## src/rtl/ysyx_23060184_trap_ctrl.sv

```systemverilog
// Trap/mret sequencer and single-write-port arbiter for the machine-mode CSR file.
// Optional mstatus read-modify-write step enabled by defining YSYX_23060184_TRAP_MSTATUS_EN.
module ysyx_23060184_trap_ctrl #(
  parameter int unsigned            DATA_WIDTH   = 32,
  parameter int unsigned            ADDR_WIDTH   = 10,
  parameter logic [ADDR_WIDTH-1:0]  MTVEC_ADDR   = 10'h305,
  parameter logic [ADDR_WIDTH-1:0]  MEPC_ADDR    = 10'h341,
  parameter logic [ADDR_WIDTH-1:0]  MCAUSE_ADDR  = 10'h342,
  parameter logic [ADDR_WIDTH-1:0]  MSTATUS_ADDR = 10'h300
) (
  input  logic                  clk,
  input  logic                  rst,
  input  logic                  req_valid,
  output logic                  req_ready,
  input  logic                  req_is_mret,
  input  logic [DATA_WIDTH-1:0] req_pc,
  input  logic [DATA_WIDTH-1:0] req_cause,
  input  logic                  ins_wen,
  input  logic [ADDR_WIDTH-1:0] ins_waddr,
  input  logic [DATA_WIDTH-1:0] ins_wdata,
  output logic                  ins_ready,
  output logic                  csr_wen,
  output logic [ADDR_WIDTH-1:0] csr_waddr,
  output logic [DATA_WIDTH-1:0] csr_wdata,
  output logic [ADDR_WIDTH-1:0] csr_raddr,
  input  logic [DATA_WIDTH-1:0] csr_rdata,
  output logic                  redirect_valid,
  output logic [DATA_WIDTH-1:0] redirect_pc,
  output logic                  busy
);

  typedef enum logic [2:0] {
    S_IDLE, S_W_EPC, S_W_CAUSE, S_W_MST, S_RD_TGT, S_REDIR
  } state_e;

  state_e                state_q, state_d;
  logic [DATA_WIDTH-1:0] pc_q, pc_d;
  logic [DATA_WIDTH-1:0] cause_q, cause_d;
  logic                  mret_q, mret_d;
  logic [DATA_WIDTH-1:0] rpc_q, rpc_d;
  logic                  wen_c, req_rdy_c, ins_rdy_c;

  always_ff @(posedge clk) begin
    if (rst) begin
      state_q <= S_IDLE;
      pc_q    <= '0;
      cause_q <= '0;
      mret_q  <= 1'b0;
      rpc_q   <= '0;
    end else begin
      state_q <= state_d;
      pc_q    <= pc_d;
      cause_q <= cause_d;
      mret_q  <= mret_d;
      rpc_q   <= rpc_d;
    end
  end

  always_comb begin
    state_d   = state_q;
    pc_d      = pc_q;
    cause_d   = cause_q;
    mret_d    = mret_q;
    rpc_d     = rpc_q;
    wen_c     = 1'b0;
    csr_waddr = MSTATUS_ADDR;
    csr_wdata = '0;
    csr_raddr = MSTATUS_ADDR;
    req_rdy_c = 1'b0;
    ins_rdy_c = 1'b0;
    case (state_q)
      S_IDLE: begin
        ins_rdy_c = 1'b1;
        if (ins_wen) begin
          wen_c     = 1'b1;
          csr_waddr = ins_waddr;
          csr_wdata = ins_wdata;
        end else begin
          req_rdy_c = 1'b1;
          if (req_valid) begin
            pc_d    = req_pc;
            cause_d = req_cause;
            mret_d  = req_is_mret;
`ifdef YSYX_23060184_TRAP_MSTATUS_EN
            state_d = req_is_mret ? S_W_MST : S_W_EPC;
`else
            state_d = req_is_mret ? S_RD_TGT : S_W_EPC;
`endif
          end
        end
      end
      S_W_EPC: begin
        wen_c     = 1'b1;
        csr_waddr = MEPC_ADDR;
        csr_wdata = pc_q;
        state_d   = S_W_CAUSE;
      end
      S_W_CAUSE: begin
        wen_c     = 1'b1;
        csr_waddr = MCAUSE_ADDR;
        csr_wdata = cause_q;
`ifdef YSYX_23060184_TRAP_MSTATUS_EN
        state_d   = S_W_MST;
`else
        state_d   = S_RD_TGT;
`endif
      end
`ifdef YSYX_23060184_TRAP_MSTATUS_EN
      // Read-modify-write in one cycle: CSR file read port is combinational.
      S_W_MST: begin
        wen_c     = 1'b1;
        csr_waddr = MSTATUS_ADDR;
        csr_raddr = MSTATUS_ADDR;
        csr_wdata = csr_rdata;
        csr_wdata[12:11] = 2'b11;
        if (mret_q) begin
          csr_wdata[3] = csr_rdata[7];
          csr_wdata[7] = 1'b1;
        end else begin
          csr_wdata[7] = csr_rdata[3];
          csr_wdata[3] = 1'b0;
        end
        state_d = S_RD_TGT;
      end
`endif
      S_RD_TGT: begin
        csr_raddr = mret_q ? MEPC_ADDR : MTVEC_ADDR;
        rpc_d     = mret_q ? csr_rdata : {csr_rdata[DATA_WIDTH-1:2], 2'b00};
        state_d   = S_REDIR;
      end
      S_REDIR: state_d = S_IDLE;
      default: state_d = S_IDLE;
    endcase
  end

  // Reset cycle must not issue writes, grants or redirects even mid-sequence.
  assign csr_wen        = wen_c & ~rst;
  assign req_ready      = req_rdy_c & ~rst;
  assign ins_ready      = ins_rdy_c & ~rst;
  assign redirect_valid = (state_q == S_REDIR) & ~rst;
  assign busy           = (state_q != S_IDLE) & ~rst;
  assign redirect_pc    = rpc_q;

endmodule
```

## config.mk

```make
export PLATFORM = ihp-sg13g2
export DESIGN_NAME = ysyx_23060184_trap_ctrl
export DESIGN_NICKNAME = d
export VERILOG_FILES = /design/src/rtl/ysyx_23060184_trap_ctrl.sv
export SDC_FILE = /design/constraint.sdc
export NUM_CORES = 1
export LEC_CHECK = 0
export BUFFER_PORTS_ARGS = -buffer_cell sg13g2_buf_4
export CAP_MARGIN = 40
export CELL_PAD_IN_SITES_DETAIL_PLACEMENT = 1
export CELL_PAD_IN_SITES_GLOBAL_PLACEMENT = 2
export CORE_ASPECT_RATIO = 2
export CORE_MARGIN = 18
export CORE_UTILIZATION = 35
export DETAILED_ROUTE_END_ITERATION = 12
export PLACE_DENSITY = 0.94
export SYNTH_ARGS = -nofsm -noshare
export SYNTH_HDL_FRONTEND = slang
export SYNTH_SLANG_ARGS = --single-unit
```

## constraint.sdc

```tcl
create_clock -name clk -period 2.8 [get_ports clk]
set_clock_uncertainty 0.05 [all_clocks]
set_input_delay 0.42 -clock clk [delete_from_list [all_inputs] [get_ports clk]]
set_output_delay 0.42 -clock clk [all_outputs]
set_load 0.05 [all_outputs]
```

==> out/qor.csv, run 1 <==
stage,metric,value,unit
run_status,status,"finished, violations left",
run_status,violations,max-fanout violations,
synthesis,ys.flop_type,dfrbpq_1,
critical_path,crit_top_cell,buf_1,
synthesis,synth_cell_type_count,22,
routing,drt_iter0_drc,188,
critical_path,crit_path_max_fanout,8,
synthesis,ys_seq_elements,100,
timing,drv_slew,0,
timing,maxSlewHeadroom,84.1,%
critical_path,cp_cell_sequence,buf_1 > buf_1 > buf_1 > buf_1 > buf_1 > nand3_1 > nand3_1 > buf_4,
synthesis,synthXorXnorAreaFrac,0,%
clocking,clkTransAtPathRegs,0.03,ns
clocking,clock_latency,0.30,ns
routing,vias,5236,
final_layout,finalNetCount,1142,
clocking,clockBufferDepth,2,
routing,wl_metal3,13.0,mm
global_route,grt_pass1_wl,43.5,mm
die,row_count,64,
clocking,root_buffer,buf_8,
routing,drtPass1Iterations,5,
clocking,postCtsSetupBuffers,0,
critical_path,crit_family,buffers and inverters,
timing,period_share,79.7,%
power,irDropWorstVdd,2.54,mV
place,dp_hpwl,24.0,mm
synthesis,yosysTopAreaCell,dfrbpq_1,
routing,drt_wl_total,28.5,mm
power,power_leakage,0.916,uW
global_route,grt_usage,8.77,%
synthesis,synth.most_common_cell,nand3_1,
clocking,numCtsBuffers,17,
synthesis,synth_area,10600,um^2
clocking,cts.sinks,100,
die,dieArea,44700,um^2
die,io_pins,232,
routing,wl_metal2,15.3,mm
critical_path,crit_type,reg -> out,
critical_path,reg2reg_to,cause_q[28],
critical_path,cp_slowest_stage_delay,0.21,ns
place,gp_congestion,0.578,
timing,min_period,2.23,ns
critical_path,crit_buf_inv,6,
min_path,hold_depth,2,
synthesis,synth_comb_area_leader,simple AND/OR/NAND/NOR gates,
timing,setup_tns,0,ns
power,cellPowerDensity,263,nW/um^2
critical_path,timing.rr.start,state_q[2],
synthesis,synth-compound-area-share,6.12,%
synthesis,synthMuxAreaShare,11.2,%
timing,fmaxAchievable,0.448,GHz
synthesis,ys_seq_area_share,46.4,%
synthesis,netlist_top_cells_area,"dfrbpq_1 (46%), nand3_1 (14%), nor2b_1 (12%)",
die,die_w,159,um
clocking,holdBufCountCts,0,
critical_path,reg2reg_depth,6,
final_layout,drive_gt1_share,24.0,%
timing,worst_slew_pin_slew,0.399,ns
die,fp.dieH,282,um
global_route,grt_max_degree,17,
routing,ant_nets,0,
timing,drv_fanout,1,
global_route,grt_antenna_before_repair,0,
die,start_util,35.7,%
final_layout,antennaDiodeCount,0,
critical_path,start_kind,register,
min_path,min_to,redirect_pc[1],
critical_path,crit_arrival,1.76,ns
timing,rsz0062_at_grt,no,
power,power,3990,uW
routing,wl_metal4,160,um
final_layout,syn2layout_area_growth,43.3,%
routing,post_drt_wl_per_cell,28.2,um
global_route,grt_pass1_vias,5955,
final_layout,fillerInstances,2056,
synthesis,yosys.area_share.simple,27.6,%
clocking,h-tree-depth,4,
routing,maxUsedRoutingLayer,Metal4,
min_path,hp-start,rst,
synthesis,synth_top_area_share,46.4,%
job,cap_violations,0,
routing,drc,0,
clocking,cts_resized,0,
synthesis,ys_warn_count,1,
synthesis,syn-mean-instance-area,16.5,um^2
critical_path,cp.required,2.33,ns
critical_path,cp_slowest_cell,buf_1,
critical_path,r2r_slack,1.15,ns
global_route,grt-ovfl-total,0,
min_path,hp-class,in -> reg,
die,core_area,29600,um^2
timing,hold_viol,0,
place,port-buffer-count,224,
routing,via_per_inst,5.19,
synthesis,synthCells,640,
timing,finalSetupViolations,0,
die,tap_cells,0,
synthesis,synth_common_cells,"nand3_1 (158), nor2b_1 (136), dfrbpq_1 (100), mux2_1 (65), buf_1 (53)",
clocking,cts_tree,built,
critical_path,end_kind,primary output,
-- cells in the final DEF, fill, tap and decap left out, drive strengths merged, types with 3 or more instances in the layout --
master and instances:
buf 328, nand3 158, nor2b 136, tiehi 102
dfrbpq 100, mux2 65, o21ai 36, a21oi 34
inv 16, and2 8, nor2 6, tielo 5
nor3 5, nand2b 3, nand2 3
-- how the worst max path moves through the flow --
stage	start	slack, ns	end	depth (start not counted)
after floorplan	rst	0.87	req_ready	4
after detailed placement	state_q[0]	0.88	csr_wdata[30]	8
after CTS	state_q[0]	0.54	csr_wdata[30]	8
final	state_q[0]	0.57	csr_wdata[30]	8
after global placement	state_q[1]	0.92	csr_wdata[2]	6
after global routing	state_q[0]	0.35	csr_wdata[30]	8
-- kinds of logic after synthesis --
group,Yosys count
other cells,2
mux,65
flops,100
compound gates,71
buf+inv,80
simple gates,322
-- registers in the layout (all words and copies together) (netlist names) --
signal       flops
redirect_pc     32
pc_q            32
cause_q         32
mret_q           1
state_q          3
-- through the flow --
| step | worst slack (ns) | utilization (%) | hold slack [ns] | instances | instance area [um^2] |
|---|---|---|---|---|---|
| floorplan | 0.871 | - | 0.262 | 745 | 11300 |
| finish | 0.568 | 51.1 | 0.237 | 1009 | 15100 |
| global route | 0.352 | 51.1 | 0.208 | 1009 | 15100 |
| global placement | 0.924 | 48.4 | 0.244 | 980 | 14300 |
| CTS | 0.536 | 51.1 | 0.216 | 1009 | 15100 |
| detailed placement | 0.878 | 48.4 | 0.253 | 980 | 14300 |
-- layer usage --
layer,up-vias,global-route usage (%)
Metal2,2318,22.2
Metal5,-,0
Metal3,39,13.8
Metal1,2879,-
Metal4,0,0
-- cell type report --
class                      count  area [um^2]  area share [%]
sequential                   100         4900            32.4
multi-input combinational    458         4740            31.3
timing repair buffer         311         3880            25.7
inverter                       4         21.8           0.144
tie                          107          777            5.13
clock inverter                12         65.3           0.432
clock buffer                  17          749            4.95
-- where the power goes --
| part | switching, uW | internal, uW | total, uW |
|---|---|---|---|
| Clock | 449 | 869 | 1320 |
| Sequential | 24.1 | 2020 | 2050 |
| Combinational | 332 | 289 | 621 |
Note: power is estimated with default switching activity, not from simulation.
==> run 2: changes to the inputs <==
Settings changed: CORE_UTILIZATION 35 to 32, PLACE_DENSITY 0.94 to 0.88.
Clock period 2.8 ns to 2.1 ns, I/O delays scaled along.
==> out/qor.csv, run 2 (synthesis gave the netlist of run 1 again) <==
stage,metric,value,unit
run_status,status,"finished, violations left",
run_status,violations,max-fanout violations,
place,port-buffer-count,224,
routing,drtPass1Iterations,4,
critical_path,reg2reg_depth,7,
routing,wl_metal4,223,um
critical_path,cp.required,1.74,ns
timing,maxSlewHeadroom,89.5,%
timing,worst_slew_pin_slew,0.263,ns
critical_path,cp_slowest_stage_delay,0.22,ns
timing,hold_viol,0,
die,io_pins,232,
critical_path,startpoint,state_q[2],
critical_path,crit_path_max_fanout,8,
timing,period_share,90.6,%
clocking,postCtsSetupBuffers,0,
critical_path,cp_slowest_cell,buf_1,
place,dpl_worst_slack,0.463,ns
final_layout,syn2layout_area_growth,44.2,%
clocking,root_buffer,buf_8,
final_layout,fillerInstances,2284,
global_route,grt_usage,8.25,%
critical_path,crit_type,reg -> out,
routing,ant_nets,0,
critical_path,timing.rr.start,state_q[0],
timing,drv_fanout,1,
die,dieArea,48200,um^2
place,dp_hpwl,24.5,mm
critical_path,cp-endpoint,csr_wdata[10],
die,die_w,164,um
critical_path,reg2reg_to,redirect_pc[27],
timing,min_period,1.90,ns
critical_path,cp.depth,7,
clocking,numCtsBuffers,17,
final_layout,multi_input_area,4740,um^2
place,gp_congestion,0.536,
routing,post_drt_wl_per_cell,28.9,um
global_route,grt_pass1_vias,5961,
final_layout,antennaDiodeCount,0,
routing,vias,5271,
power,irDropWorstVdd,7.28,mV
global_route,grt_max_degree,17,
min_path,hp-class,in -> reg,
timing,rsz0062_at_grt,no,
critical_path,crit_family,buffers and inverters,
critical_path,cp_cell_sequence,buf_1 > nor3_2 > buf_1 > buf_1 > nand3_1 > nand3_1 > buf_4,
timing,setup_tns,0,ns
global_route,grt-ovfl-total,0,
critical_path,end_kind,primary output,
final_layout,finalNetCount,1147,
die,row_count,67,
job,cap_violations,0,
clocking,clockBufferDepth,2,
final_layout,mostFrequentLayoutCell,buf_4,
die,core_area,32500,um^2
critical_path,crit_arrival,1.54,ns
final_layout,final-seq-area,4900,um^2
timing,drv_slew,0,
routing,drt_wl_total,29.3,mm
critical_path,start_kind,register,
place,placedCellCount,985,
routing,drc,0,
critical_path,crit_buf_inv,4,
critical_path,crit_top_cell,buf_1,
clocking,clock_latency,0.30,ns
power,power,5350,uW
timing,finalSetupViolations,0,
timing,setup_slack,0.198,ns
power,power_leakage,1.09,uW
min_path,hold_depth,3,
clocking,h-tree-depth,4,
routing,wl_metal2,15.4,mm
final_layout,drive_gt1_share,25.0,%
die,tap_cells,0,
routing,drt_iter0_drc,162,
power,cellPowerDensity,351,nW/um^2
critical_path,r2r_slack,0.44,ns
timing,fmaxAchievable,0.526,GHz
final_layout,instances_no_fill,1014,
die,start_util,32.5,%
clocking,cts_tree,built,
routing,via_per_inst,5.20,
global_route,grt_antenna_before_repair,0,
global_route,grt_pass1_wl,43.6,mm
clocking,clkTransAtPathRegs,0.03,ns
clocking,cts.sinks,100,
die,fp.dieH,293,um
final_layout,final_cell_mix,"buf_4 (224), nand3_1 (158), nor2b_1 (136), tiehi (102), dfrbpq_1 (100)",
routing,wl_metal3,13.6,mm
-- run 2: cell types whose count changed in the layout (fill, tap and decap cells not counted) --
cell    previous run  this run
buf_1             87        82
buf_2              0         8
buf_8              1         3
nor2_1             6         5
nor2_2             0         1
-- run 2: worst min-delay path by stage --
stage	startpoint	end	slack, ns
2_1_floorplan	mret_q	redirect_pc[0]	0.26
3_3_place_gp	redirect_pc[20]	redirect_pc[20]	0.25
3_5_place_dp	redirect_pc[0]	redirect_pc[0]	0.25
4_1_cts	csr_rdata[16]	redirect_pc[16]	0.1
5_1_grt	csr_rdata[14]	redirect_pc[14]	0.1
6_report	csr_rdata[14]	redirect_pc[14]	0.14
-- run 2: metrics by stage --
stage | area, um^2 | util (%) | hold slack [ns]
floorplan | 11300 | - | 0.262
global placement | 14400 | 44.4 | 0.248
detailed placement | 14400 | 44.4 | 0.249
CTS | 15200 | 46.9 | 0.0968
global route | 15200 | 46.9 | 0.0979
finish | 15200 | 46.9 | 0.139
-- run 2: tightest hold or removal path, cell delays in order --
cell,delay [ns]
buf_4,0.06
nand3_1,0.04
a21oi_1,0.05
-- run 2: report_power, final --
part,internal (uW),switching (uW)
clock,1160,618
combinational,394,446
sequential,2700,32.8
-- run 2: area by class of cell --
cell class / instances / share of cell area (%)
timing repair buffer: 316 / 26.1
sequential: 100 / 32.2
clock buffer: 17 / 4.92
inverter: 4 / 0.143
clock inverter: 12 / 0.429
multi-input combinational: 458 / 31.2
tie: 107 / 5.10
-- run 2: layer usage --
layer / global-route usage, % / vias up / part of all wire [%]
Metal1: - / 2896 / -
Metal2: 20.3 / 2340 / 53
Metal3: 13.3 / 35 / 46
Metal4: 0 / 0 / 0.76
Metal5: 0 / - / 0
-- run 2: timing repair --
item                       4_1_cts  5_1_grt
setup endpoints to repair        0        1
resized for setup                0        1
hold buffers                     0        0
==> run 3: changes to the inputs <==
Settings changed: BUFFER_PORTS_ARGS -buffer_cell sg13g2_buf_4 to -buffer_cell sg13g2_buf_2, REMOVE_ABC_BUFFERS from default to 1.
==> out/qor.csv, run 3 (synthesis gave the netlist of run 1 again) <==
stage,metric,value,unit
min_path,min_to,redirect_pc[29],
final_layout,syn2layout_area_growth,32.6,%
clocking,cts_tree,built,
routing,vias,5196,
die,io_pins,232,
die,fp.dieH,293,um
timing,period_share,91.1,%
critical_path,r2r_slack,0.61,ns
routing,ant_nets,0,
clocking,clock_latency,0.30,ns
power,p_comb_share,14.2,%
final_layout,fillerInstances,2375,
routing,maxUsedRoutingLayer,Metal4,
power,irDropWorstVdd,11.9,mV
power,cellPowerDensity,373,nW/um^2
global_route,grt-ovfl-total,0,
timing,maxSlewHeadroom,88.6,%
die,tap_cells,0,
power,power_frac_seq,52.3,%
clocking,clkTransAtPathRegs,0.03,ns
routing,wl_metal2,14.9,mm
power,p_int,4150,uW
run_status,status,"finished, violations left",
place,gp_congestion,0.533,
clocking,cts.sinks,100,
critical_path,timing.rr.start,state_q[0],
run_status,violations,max-fanout violations,
place,port-buffer-count,224,
power,switching_share,20.4,%
place,dp_hpwl,23.0,mm
global_route,grt_pass1_vias,5801,
die,dieArea,48200,um^2
clocking,holdBufCountCts,0,
die,die_w,164,um
clocking,root_buffer,buf_8,
clocking,clockBufferDepth,2,
timing,setup_slack,0.187,ns
global_route,grt_pass1_wl,41.3,mm
timing,finalSetupViolations,0,
timing,fmaxAchievable,0.523,GHz
critical_path,startpoint,state_q[2],
min_path,hp-start,csr_rdata[29],
timing,setup_tns,0,ns
critical_path,reg2reg_to,redirect_pc[30],
power,power_leakage,1.14,uW
power,power,5220,uW
routing,wl_metal4,155,um
clocking,h-tree-depth,4,
min_path,hp-class,in -> reg,
die,core_area,32500,um^2
place,dpl_worst_slack,0.446,ns
timing,whs,0.147,ns
routing,drtPass1Iterations,4,
global_route,grt_usage,7.71,%
timing,drv_fanout,1,
routing,post_drt_wl_per_cell,27.3,um
routing,drc,0,
critical_path,cp.required,1.74,ns
timing,rsz0062_at_grt,no,
timing,min_period,1.91,ns
final_layout,instances_no_fill,1015,
timing,hold_viol,0,
final_layout,antennaDiodeCount,0,
global_route,grt_antenna_before_repair,0,
critical_path,end_kind,primary output,
critical_path,start_kind,register,
power,switchingPower,1070,uW
critical_path,crit_arrival,1.55,ns
timing,worst_slew_pin_slew,0.286,ns
job,cap_violations,0,
place,placedCellCount,986,
final_layout,mostFrequentLayoutCell,buf_2,
critical_path,reg2reg_depth,7,
routing,drt_iter0_drc,183,
global_route,grt_max_degree,17,
critical_path,crit_path_max_fanout,8,
routing,wl_metal3,12.7,mm
min_path,hold_depth,3,
clocking,numCtsBuffers,17,
timing,drv_slew,0,
final_layout,drive_gt1_share,25.2,%
critical_path,crit_type,reg -> out,
routing,via_per_inst,5.12,
routing,drt_wl_total,27.7,mm
die,row_count,67,
die,start_util,32.5,%
final_layout,finalNetCount,1148,
power,p_clk_share,33.6,%
final_layout,final_cell_mix,"buf_2 (235), nand3_1 (158), nor2b_1 (136), tiehi (102), dfrbpq_1 (100)",
run 3: how the worst max path moves through the flow:
stage / to / cells past startpoint
after floorplan: cause_q[0] / 3
after global placement: csr_wdata[10] / 6
after detailed placement: csr_wdata[17] / 7
after CTS: csr_wdata[17] / 7
after global routing: csr_waddr[7] / 6
final: csr_wdata[4] / 6
run 3: power by group through the flow:
stage / logic [uW] / clock network (uW) / registers (uW)
after floorplan: 407 / 0 / 2780
after global placement: 734 / 0 / 2750
after detailed placement: 741 / 0 / 2750
after CTS: 744 / 1800 / 2730
after global routing: 802 / 1870 / 2730
final: 739 / 1750 / 2730
run 3: cell type report:
class                           instances  area (um^2)  share of cell area [%]
Tie cell                              107          777                    5.55
Timing Repair Buffer                  317         2740                    19.6
Inverter                                4         21.8                   0.156
Clock inverter                         12         65.3                   0.467
Sequential cell                       100         4900                    35.0
Multi-Input combinational cell        458         4740                    33.9
Clock buffer                           17          749                    5.35
run 3: routing by layer:
layer	vias up	GRT usage [%]
Metal5	-	0
Metal4	0	0
Metal2	2277	19.1
Metal3	23	12.4
Metal1	2896	-
run 3: metrics by stage:
step	utilization [%]	cell area, um^2
final	43.1	14000
after global routing	43.1	14000
after CTS	43.1	14000
after detailed placement	40.6	13200
after global placement	40.6	13200
after floorplan	-	10400
run 3: timing repair:
action,in CTS,in global routing
gates resized for setup,0,2
setup buffers,0,0
endpoints found under the setup margin,0,5
run 3: critical path, stage by stage, from the launching register on:
cell and delay, ns:
dfrbpq_1 0.22, nor3_2 0.27, buf_4 0.23, buf_1 0.19, nand3_1 0.12, nand3_1 0.06
buf_2 0.15
